$ cat src/rtl/diag_avg.sv
// Per-channel block averager feeding the hex diagnostic dump.
// Holds four coherent averages while freeze is high; newest result wins.
module diag_avg #(
    parameter int DW    = 12,
    parameter int LOG2N = 6
) (
    input  logic          clk,
    input  logic          reset,
    input  logic          in_valid,
    input  logic [1:0]    in_chl,
    input  logic [DW-1:0] in_dat,
    input  logic          freeze,
    output logic [DW-1:0] a0,
    output logic [DW-1:0] a1,
    output logic [DW-1:0] a2,
    output logic [DW-1:0] a3,
    output logic [3:0]    done
);

    localparam int AW = DW + LOG2N;

    typedef logic [AW-1:0]    acc_t;
    typedef logic [LOG2N-1:0] cnt_t;
    typedef logic [DW-1:0]    dat_t;

    acc_t       acc_q [4];
    acc_t       acc_d [4];
    cnt_t       cnt_q [4];
    cnt_t       cnt_d [4];
    dat_t       shd_q [4];
    dat_t       shd_d [4];
    dat_t       out_q [4];
    dat_t       out_d [4];
    logic [3:0] pend_q;
    logic [3:0] pend_d;
    logic [3:0] done_q;
    logic [3:0] done_d;

    acc_t sum;
    logic hit;
    logic last;

    always_comb begin
        sum    = acc_t'(in_dat);
        hit    = 1'b0;
        last   = 1'b0;
        pend_d = pend_q;
        done_d = '0;
        for (int c = 0; c < 4; c++) begin
            acc_d[c] = acc_q[c];
            cnt_d[c] = cnt_q[c];
            shd_d[c] = shd_q[c];
            out_d[c] = out_q[c];
            // Copy reads the old shadow; a same-cycle completion keeps pend.
            if (!freeze && pend_q[c]) begin
                out_d[c]  = shd_q[c];
                pend_d[c] = 1'b0;
            end
            hit  = in_valid && (in_chl == 2'(c));
            last = &cnt_q[c];
            sum  = acc_q[c] + acc_t'(in_dat);
            if (hit) begin
                if (last) begin
                    shd_d[c]  = sum[AW-1:LOG2N];
                    acc_d[c]  = '0;
                    cnt_d[c]  = '0;
                    pend_d[c] = 1'b1;
                    done_d[c] = 1'b1;
                end else begin
                    acc_d[c] = sum;
                    cnt_d[c] = cnt_q[c] + cnt_t'(1);
                end
            end
        end
    end

    always_ff @(posedge clk or negedge reset) begin
        if (!reset) begin
            for (int c = 0; c < 4; c++) begin
                acc_q[c] <= '0;
                cnt_q[c] <= '0;
                shd_q[c] <= '0;
                out_q[c] <= '0;
            end
            pend_q <= '0;
            done_q <= '0;
        end else begin
            for (int c = 0; c < 4; c++) begin
                acc_q[c] <= acc_d[c];
                cnt_q[c] <= cnt_d[c];
                shd_q[c] <= shd_d[c];
                out_q[c] <= out_d[c];
            end
            pend_q <= pend_d;
            done_q <= done_d;
        end
    end

    assign a0   = out_q[0];
    assign a1   = out_q[1];
    assign a2   = out_q[2];
    assign a3   = out_q[3];
    assign done = done_q;

endmodule

$ cat config.mk
export PLATFORM = ihp-sg13g2
export DESIGN_NAME = diag_avg
export DESIGN_NICKNAME = d
export VERILOG_FILES = /design/src/rtl/diag_avg.sv
export SDC_FILE = /design/constraint.sdc
export NUM_CORES = 1
export LEC_CHECK = 0
export ABC_AREA = 1
export BUFFER_PORTS_ARGS = -buffer_cell sg13g2_buf_2
export CAP_MARGIN = 5
export CORE_ASPECT_RATIO = 2
export CORE_UTILIZATION = 40
export CTS_BUF_LIST = sg13g2_buf_4
export CTS_CLUSTER_SIZE = 5
export DETAILED_ROUTE_END_ITERATION = 16
export RECOVER_POWER = 50
export SETUP_SLACK_MARGIN = 0.3
export SYNTH_ARGS = -nofsm -noshare
export SYNTH_HDL_FRONTEND = slang
export SYNTH_SLANG_ARGS = --single-unit
$ cat constraint.sdc
create_clock -name clk -period 3.5 [get_ports clk]
set_input_delay 0.525 -clock clk [delete_from_list [all_inputs] [get_ports clk]]
set_output_delay 0.525 -clock clk [all_outputs]
set_load 0.005 [all_outputs]
# --- Yosys cells after proc, flatten, opt, wreduce, memory -nomap -nowiden ---
# Cells that the tools add are included.
op_classes:
  addsub: 8
  n_eq_ne: 3
  mux: 28
  reduce_logical: 18
ops:
  columns: ["op", "n"]
  rows:
  - ["$add A18 B12 Y18", 4]
  - ["$mux W18", 4]
  - ["$reduce_and A7 Y1", 4]
  - ["$add A6 B1 Y6 const B", 4]
  - ["$mux W6", 4]
  - ["$reduce_and A6 Y1", 4]
  - ["$mux W1", 20]
  - ["$logic_and A1 B1 Y1", 8]
  - ["$eq A2 B2 Y1 const B", 2]
  - ["$eq A2 B1 Y1 const B", 1]
  - ["$logic_not A2 Y1", 1]
  - ["$logic_not A1 Y1", 1]
totals:
  ff_bits: 200
  in_bits: 18
  elab_cells: 75

# --- Longest topological paths before layout ---
# Gate-level depths: netlist of the first run.
logic_depth:
  word_depth: 5
  mapped_depth: 21

# --- Worst setup path after synthesis of the first run ---
# OpenSTA, ideal clock, no wires.
synth_path:
  path_kind: "input port to flip-flop"
  start: "input in_dat[0]"
  end: "register acc_q[51] (netlist bit)"
  setup_ns: 0.127
  t_arrival_ns: 1.864
  required_ns: 3.373
  slack_ns: 1.509
  path_stages: 19
  path_buffers: 2
  cell_sequence: "buf_16 > nand2_2 > o21ai_1 > nand2_2 > nand3_1 > nand3_1 > nand2_2 > nand2_2 > nand2b_2 > nand2b_2 > nand2_2 > nand3_1 > nand2_2 > nand3_1 > buf_4 > nor3_2 > xnor2_1 > nand2_1 > o21ai_1"
synth_via:
  elab_chain_cells: 2
synth_rtl:
  columns: ["element", "line_no", "rtl"]
  rows:
  - ["from (decl)", "11", "input logic [DW-1:0] in_dat,"]
  - ["$add A18 B12 Y18", "61", "sum = acc_q[c] + acc_t'(in_dat);"]
  - ["$mux W18", "63", "if (last) begin"]
  - ["to (signal, indexed assignment)", "89", "acc_q[c] <= acc_d[c];"]
  - ["to (decl)", "26", "acc_t acc_q [4];"]
# Every way passes these cells.
# A chain may end at the register's enable or synchronous reset.

# --- Final worst setup path of the first run ---
# Same ends and word-level chain as after synthesis.

==> flow_summary.yaml, run 1 <==
sta:
  final_hold_viol_count: 0
  skew_ns: 0.0125
  finalSetupTns_ns: 0
  slew_violations: 0
  post-route-min-period_ns: 1.97
  post-route-period-util_pct: 56.4
  slew_headroom_pct: 84.4
  setup_viol: 0
  rsz0062_at_grt: "no"
  worst_slew_pin_slew_ns: 0.392
  drv_fanout: 1
  fmax_ghz: 0.507
route:
  drcViolationCount: 0
  ant_nets: 0
  wire_per_inst_um: 23.5
  routed_via_density: 5.75
  drt-total-wl_um: 31800
  first_pass_iters: 4
  drt_first_iter_violations: 459
  via_count: 7800
logic_synthesis:
  ys_seq_area_share_pct: 53.7
  yosysTopAreaCellShare_pct: 53.7
  syn_area_per_cell_sq_um: 15.2
  synth_warnings: 1
  synthTopCellsByCount: "nand2_1, dfrbpq_1, inv_1"
  synth_largest_area_cell: "dfrbpq_1"
  yosysMostFrequentCell: "nand2_1"
  syn_area_sq_mm: 0.0182
  synthCells: 1202
  synth_cell_types: 29
  synth.area.top_cells: "dfrbpq_1, nand2_1, o21ai_1"
  dominantRegCellSynth: "dfrbpq_1"
  synth_fp_nets: 1220
  ys_ff_latch: 200
finish:
  drive_above_1_share_pct: 10.9
  fin_nets: 1368
  stdcell_area_sq_mm: 0.0196
  antennaDiodeCount: 0
  final_cells: 1356
  final_util_pct: 43.8
  areaGrowthSynthToFinish_pct: 7.77
  fillers: 2800
placement:
  place_inst: 1299
  dpl_cell_area_sq_mm: 0.0189
  hpwlAfterDp_um: 24600
  io_buffers: 69
  gp_congestion: 0.459
global_routing:
  overflow: 0
  antenna_found_initial: 0
  grt_pass1_vias: 7808
  grt_start_max_net_pins: 17
  grt_pass1_wl_um: 50400
  grtUsageTotal_pct: 6.98
pwr:
  p_sw_mw: 1.50
  intPower_mw: 4.73
  seqPwrFrac_pct: 62.1
  p_comb_share_pct: 21.0
  power_leakage_nw: 1650
  p_clk_share_pct: 16.9
  swShare_pct: 24.1
  powerDensity_mw_per_mm2: 317
  vdd_drop_max_mv: 11.2
clock_tree:
  htreeDepth: 5
  cts.repair.resized: 0
  cts_setup_buffers: 0
  clockBufferDepth: 3
  cts-root-buf: "buf_4"
  clkLatencyLatePin_ns: 0.42
  cts_sinks: 200
  cts_tree: "built"
  numCtsBuffers: 49
  clk_pin_slew_worst_paths_ns: 0.05
  ctsHoldBuffers: 0
worst_setup_path:
  crit_required_ns: 3.79
  cp-start-kind: "primary input"
  rrSetupSlack_ns: 1.58
  worstSetupPathType: "in -> reg"
  end_kind: "flip-flop"
  path_max_fanout: 8
  reg2reg_depth: 17
  cp.arrival_ns: 2.27
floorplan:
  dieArea_sq_mm: 0.0627
  die_h_um: 337
  core_sq_mm: 0.0449
  start_util_pct: 40.6
  taps: 0
  die_w_um: 186
  io_pins: 70
  row_count: 79
run:
  maxCapViolCount: 0
min_path:
  holdPathStages: 1
  hp-class: "reg -> reg"
outcome:
  violations: "fanout limit"
  status: "complete, but fails checks"
worst max-delay path: stages:
cell and delay, ns:
buf_2 0.12, nand2_1 0.10, o21ai_1 0.23, nand2_2 0.08, nand3_1 0.05, nand3_1 0.10
nand2_2 0.07, nand2_2 0.05, nand2b_2 0.05, nand2b_2 0.05, nand2_2 0.04, nand3_1 0.10
nand2_2 0.05, nand3_1 0.17, nor3_2 0.20, xnor2_1 0.15, nand2_1 0.08, o21ai_1 0.04
power by group through the flow:
stage | clock network (mW) | logic [mW] | registers [mW]
3_5_place_dp | 0 | 1.31 | 3.91
2_1_floorplan | 0 | 1.04 | 3.86
6_report | 1.06 | 1.31 | 3.87
3_3_place_gp | 0 | 1.28 | 3.90
5_1_grt | 1.18 | 1.49 | 3.90
4_1_cts | 1.08 | 1.32 | 3.87
registers in the layout (all words and copies together) (netlist names):
signal and cells:
a3 12, a0 12, pend_q 4, a2 12, a1 12, done 4
shd_q 48, cnt_q 24, acc_q 72
final timing paths:
kind                       startpoint        end
setup / recovery            in_dat[0]  acc_q[51]
hold reg to reg             cnt_q[21]  cnt_q[21]
setup reg to reg            acc_q[36]  acc_q[51]
max in group asynchronous       reset   shd_q[2]
hold / removal              cnt_q[21]  cnt_q[21]
min in group asynchronous       reset     a2[11]
cells in the final DEF (no fill, tap or decap), types with 21 or more instances in the layout:
master,Yosys,final
nand2_1,310,311
dfrbpq_1,200,200
inv_1,163,171
o21ai_1,151,151
buf_1,32,76
nor2_1,71,71
buf_2,0,67
nand3_1,53,53
buf_4,10,49
a21oi_1,40,40
xnor2_1,33,33
nor2b_1,24,24
nand2_2,22,21
cell type report:
| cell class | instances | area [sq um] | share of cell area (%) |
|---|---|---|---|
| repair buffers | 143 | 1160 | 5.90 |
| multi-input cells | 792 | 7040 | 35.8 |
| flip-flops and latches | 200 | 9800 | 49.9 |
| clock buffers | 49 | 711 | 3.62 |
| inverters | 164 | 894 | 4.55 |
| clock inverters | 8 | 43.5 | 0.222 |
per-layer routing:
metal / share of wire [%] / track usage (%) / wire, um
Metal4: 3.3 / 0 / 1040
Metal2: 61 / 19.8 / 19300
Metal3: 36 / 9.12 / 11500
Metal5: 0 / 0 / 0
kinds of logic (layout without fill, tap and decap cells):
logic type	Yosys count	count (layout)	synth area share, %
simple gates	526	526	23.0
buf+inv	210	364	7.61
compound gates	201	201	10.2
flops	200	200	53.7
xor+xnor	53	53	4.22
mux	12	12	1.19
metrics by stage:
step	setup WS [ns]	hold WS, ns	power [mW]
floorplan	1.51	0.254	4.90
global placement	1.18	0.266	5.18
detailed placement	1.11	0.269	5.22
CTS	1.58	0.285	6.27
global route	1.32	0.290	6.57
finish	1.53	0.281	6.24
(Power assumes the default switching activity.)
==> inputs of run 2 (changes only) <==
Clock period 3.5 ns to 1.7 ns, I/O delays scaled along.
==> flow_summary.yaml, run 2 (synthesized netlist as in run 1, its figures left out) <==
sta:
  post-route-period-util_pct: 104
  worst_slew_pin_slew_ns: 0.338
  setup_slack_ns: -0.0603
  whs_ns: 0.0722
  slew_headroom_pct: 86.5
  rsz0062_at_grt: "yes"
  skew_ns: 0.0113
  post-route-min-period_ns: 1.76
  slew_violations: 0
  finalSetupTns_ns: -0.311
  setup_viol: 14
  drv_fanout: 1
  fmax_ghz: 0.568
  final_hold_viol_count: 0
pwr:
  total_power_mw: 14.0
  vdd_drop_max_mv: 12.0
  power_leakage_nw: 1530
  powerDensity_mw_per_mm2: 633
worst_setup_path:
  end_kind: "flip-flop"
  path_max_fanout: 2
  reg2reg_depth: 18
  cp-start-kind: "flip-flop"
  worstSetupPathType: "reg -> reg"
  crit_required_ns: 2.00
  r2r_start: "acc_q[18]"
  timing.rr.end: "acc_q[24]"
  rrSetupSlack_ns: -0.06
  worstSetupStartpoint: "acc_q[18]"
  cp.arrival_ns: 2.06
floorplan:
  die_h_um: 337
  core_sq_mm: 0.0449
  dieArea_sq_mm: 0.0627
  taps: 0
  die_w_um: 186
  io_pins: 70
  start_util_pct: 40.6
  row_count: 79
route:
  drt_first_iter_violations: 413
  ant_nets: 0
  wl_metal2_um: 20600
  via_count: 8824
  drcViolationCount: 0
  wire_per_inst_um: 21.3
  dr_wl_metal3_um: 12500
  routed_via_density: 5.41
  drt-total-wl_um: 34800
  wl_metal4_um: 1740
  first_pass_iters: 5
finish:
  final_common_cell: "buf_1"
  largest_register_ffs: 72
  top_register: "acc_q"
  drive_above_1_share_pct: 16.8
  fillers: 2618
  fin_nets: 1644
  areaGrowthSynthToFinish_pct: 21.5
  reg_top3: "acc_q (72), shd_q (48), cnt_q (24)"
  layout_common_cells: "buf_1, nand2_1, dfrbpq_1"
  antennaDiodeCount: 0
  stdcell_area_sq_mm: 0.0222
clock_tree:
  clockBufferDepth: 3
  cts_tree: "built"
  clkLatencyLatePin_ns: 0.43
  htreeDepth: 5
  clk_pin_slew_worst_paths_ns: 0.05
  cts_sinks: 200
  numCtsBuffers: 49
  cts-root-buf: "buf_4"
min_path:
  hp-class: "in -> reg"
  hold_start: "freeze"
  hold_end: "pend_q[1]"
  holdPathStages: 2
placement:
  dpl_cell_area_sq_mm: 0.0203
  pre_cts_ws_ns: -0.240
  gp_congestion: 0.469
  io_buffers: 69
  hpwlAfterDp_um: 25900
outcome:
  violations: "fanout limit, setup timing"
  status: "complete, but fails checks"
global_routing:
  grt_start_max_net_pins: 17
  grtUsageTotal_pct: 7.54
  overflow: 0
  grt_pass1_wl_um: 54500
  grt_pass1_vias: 8647
  antenna_found_initial: 0
run:
  maxCapViolCount: 0
run 2: changes by cell type in the layout (fill, tap and decap cells not counted), moves of 11 or more:
| cell | change |
|---|---|
| buf_2 | +28 |
| nand2_1 | -46 |
| nand2_2 | +46 |
| nor2b_2 | +11 |
| buf_1 | +238 |
| nor2b_1 | -11 |
run 2: how the worst max path moves through the flow:
stage | endpoint | slack [ns] | cells after the start
after detailed placement | acc_q[70] | -0.24 | 19
after global placement | acc_q[15] | -0.20 | 21
after floorplan | acc_q[51] | -0.01 | 19
final | acc_q[24] | -0.06 | 18
after CTS | shd_q[47] | 0.03 | 19
after global routing | acc_q[34] | -0.20 | 18
run 2: stage by stage:
stage	utilization [%]	instances
6_report	49.4	1632
3_3_place_gp	45.3	1465
3_5_place_dp	45.3	1465
2_1_floorplan	-	1202
5_1_grt	49.4	1632
4_1_cts	48.8	1617
run 2: area by class of cell:
| class | instances | area (sq um) | share of cell area, % |
|---|---|---|---|
| sequential | 200 | 9810 | 44.3 |
| clock inverter | 8 | 43.5 | 0.197 |
| inverter | 164 | 911 | 4.11 |
| multi-input combinational | 792 | 7330 | 33.1 |
| timing repair buffer | 419 | 3350 | 15.1 |
| clock buffer | 49 | 711 | 3.21 |
run 2: critical path: stages, from the launching register on:
cell and delay (ns):
dfrbpq_2 0.20, nand2_2 0.05, o21ai_1 0.11, nand2_1 0.07, nand3_1 0.06, nand3_1 0.10, nand2_2 0.06, buf_1 0.08
buf_1 0.07, buf_1 0.07, buf_1 0.07, buf_2 0.07, buf_2 0.07, buf_2 0.08, buf_2 0.07, buf_1 0.06
buf_2 0.07, xor2_1 0.18, o21ai_1 0.10
run 2: metal layers:
layer	up-vias	share of wire, %	global-route usage, %
Metal1	4788	-	-
Metal3	209	36	9.83
Metal2	3825	59	20.9
Metal4	2	5.0	0.503
Metal5	-	0.0057	0
run 2: power by group:
part	internal [mW]	switching (mW)
clock network	1.07	1.11
logic	1.84	2.02
registers	7.59	0.410
total	10.5	3.54
run 2: what timing repair did:
item,CTS,global route
pin swaps,31,41
gates resized for setup,47,51
hold buffers,0,0
setup buffers,95,15
setup endpoints to repair,70,89
==> inputs of run 3 (changes only) <==
==> constraint.sdc (replaced) <==
create_clock -name clk -period 1.7 [get_ports clk]
set_input_delay 0.425 -clock clk [delete_from_list [all_inputs] [get_ports clk]]
set_output_delay 0.425 -clock clk [all_outputs]
set_load 0.005 [all_outputs]
==> flow_summary.yaml, run 3 (synthesized netlist as in run 1, its figures left out) <==
sta:
  worst_slew_pin_slew_ns: 0.277
  rsz0062_at_grt: "yes"
  setup_slack_ns: -0.500
  slew_headroom_pct: 89.0
  drv_fanout: 1
  skew_ns: 0.0145
  slew_violations: 0
  post-route-period-util_pct: 129
  final_hold_viol_count: 0
  post-route-min-period_ns: 2.20
  whs_ns: 0.283
  finalSetupTns_ns: -8.37
  fmax_ghz: 0.454
  setup_viol: 54
pwr:
  total_power_mw: 14.6
  p_sw_mw: 3.86
  p_comb_share_pct: 30.4
  p_clk_share_pct: 14.9
  seqPwrFrac_pct: 54.6
  power_leakage_nw: 1480
  powerDensity_mw_per_mm2: 632
  intPower_mw: 10.8
  swShare_pct: 26.3
  vdd_drop_max_mv: 9.79
route:
  via_count: 9610
  first_pass_iters: 5
  drt-total-wl_um: 38900
  dr_wl_metal3_um: 12800
  wire_per_inst_um: 22.3
  drt_first_iter_violations: 701
  routed_via_density: 5.51
  wl_metal4_um: 3580
  drcViolationCount: 0
  wl_metal2_um: 22500
  ant_nets: 0
floorplan:
  die_h_um: 337
  start_util_pct: 40.6
  die_w_um: 186
  core_sq_mm: 0.0449
  taps: 0
  row_count: 79
  dieArea_sq_mm: 0.0627
  io_pins: 70
worst_setup_path:
  path_max_fanout: 3
  r2r_start: "acc_q[55]"
  timing.rr.end: "acc_q[55]"
  crit_required_ns: 1.97
  cp.arrival_ns: 2.47
  reg2reg_depth: 23
  end_kind: "flip-flop"
  cp-start-kind: "flip-flop"
  worstSetupPathType: "reg -> reg"
  rrSetupSlack_ns: -0.50
placement:
  hpwlAfterDp_um: 26500
  gp_congestion: 0.463
  io_buffers: 69
  place_inst: 1495
clock_tree:
  cts-root-buf: "buf_4"
  clockBufferDepth: 3
  htreeDepth: 5
  cts_tree: "built"
  clk_pin_slew_worst_paths_ns: 0.05
  cts_sinks: 200
  clkLatencyLatePin_ns: 0.41
  numCtsBuffers: 49
finish:
  layout_common_cells: "buf_1, nand2_1, dfrbpq_1"
  largest_register_ffs: 72
  antennaDiodeCount: 0
  drive_above_1_share_pct: 17.5
  top_register: "acc_q"
  areaGrowthSynthToFinish_pct: 27.2
  fin_nets: 1757
  final_cells: 1745
  final_common_cell: "buf_1"
  reg_top3: "acc_q (72), shd_q (48), cnt_q (24)"
global_routing:
  grtUsageTotal_pct: 8.03
  overflow: 0
  grt_pass1_wl_um: 58000
  grt_start_max_net_pins: 17
  antenna_found_initial: 0
  grt_pass1_vias: 9078
min_path:
  hold_start: "cnt_q[21]"
  hp-class: "reg -> reg"
  holdPathStages: 1
  hold_end: "cnt_q[21]"
outcome:
  violations: "fanout limit, setup timing"
  status: "complete, but fails checks"
run:
  maxCapViolCount: 0
[run 3: cell types whose count changed in the layout (fill, tap and decap cells not counted), moves of 4 or more]
cell	previous run	this run
buf_1	314	391
buf_2	95	118
buf_4	52	56
buf_8	7	16
nand2_1	265	272
nand2_2	67	60
[run 3: area by class of cell]
type,instances,area (sq um)
Clock buffer,49,711
Clock inverter,8,43.5
Fill cell,2579,21700
Inverter,164,904
Multi-Input combinational cell,792,7330
Sequential cell,200,9810
Timing Repair Buffer,532,4390
[run 3: layer usage]
| layer | GRT usage, % | part of all wire, % | vias to the layer above |
|---|---|---|---|
| Metal5 | 0 | 0.069 | - |
| Metal3 | 9.84 | 33 | 383 |
| Metal1 | - | - | 5026 |
| Metal4 | 1.19 | 9.2 | 14 |
| Metal2 | 22.4 | 58 | 4187 |
[run 3: timing repair]
| action | in CTS | in global routing |
|---|---|---|
| endpoints found under the hold margin | 0 | 0 |
| hold buffers | 0 | 0 |
| resized for setup | 36 | 81 |
| setup endpoints to repair | 71 | 96 |
| pin swaps | 46 | 50 |
| setup buffers | 149 | 44 |
[run 3: power by group through the flow]
stage / clock (mW) / combinational (mW) / sequential [mW]
after floorplan: 0 / 2.18 / 7.96
after global placement: 0 / 3.13 / 8.02
after detailed placement: 0 / 3.21 / 8.06
after CTS: 2.23 / 3.81 / 7.99
after global routing: 2.43 / 4.89 / 8.06
final: 2.19 / 4.45 / 8.00
[run 3: worst max-delay path: stages, from the launching register on]
cell,delay [ns]
dfrbpq_2,0.22
nor2_2,0.05
buf_1,0.08
buf_1,0.08
buf_1,0.07
buf_1,0.08
buf_2,0.09
buf_1,0.07
buf_2,0.09
buf_8,0.08
buf_8,0.07
buf_8,0.07
buf_1,0.06
buf_1,0.07
buf_1,0.07
buf_1,0.08
buf_2,0.10
buf_8,0.08
buf_1,0.07
buf_1,0.08
nor2b_1,0.10
xnor2_1,0.11
nand2_1,0.08
o21ai_1,0.08
[run 3: how the worst max path moves through the flow]
stage | depth (start not counted) | slack (ns) | start | end
after floorplan | 19 | -0.18 | in_dat[0] | acc_q[51]
after global placement | 21 | -0.38 | in_dat[0] | shd_q[23]
after detailed placement | 21 | -0.46 | in_dat[0] | shd_q[23]
after CTS | 19 | -0.04 | acc_q[18] | shd_q[23]
after global routing | 23 | -0.55 | acc_q[55] | acc_q[55]
final | 23 | -0.50 | acc_q[55] | acc_q[55]
[run 3: through the flow]
step / utilization (%) / instance area (sq um) / worst slack (ns)
CTS: 50.3 / 22600 / -0.0406
global placement: 46.0 / 20600 / -0.383
finish: 51.7 / 23200 / -0.500
global route: 51.7 / 23200 / -0.555
floorplan: - / 18300 / -0.183
detailed placement: 46.0 / 20600 / -0.464
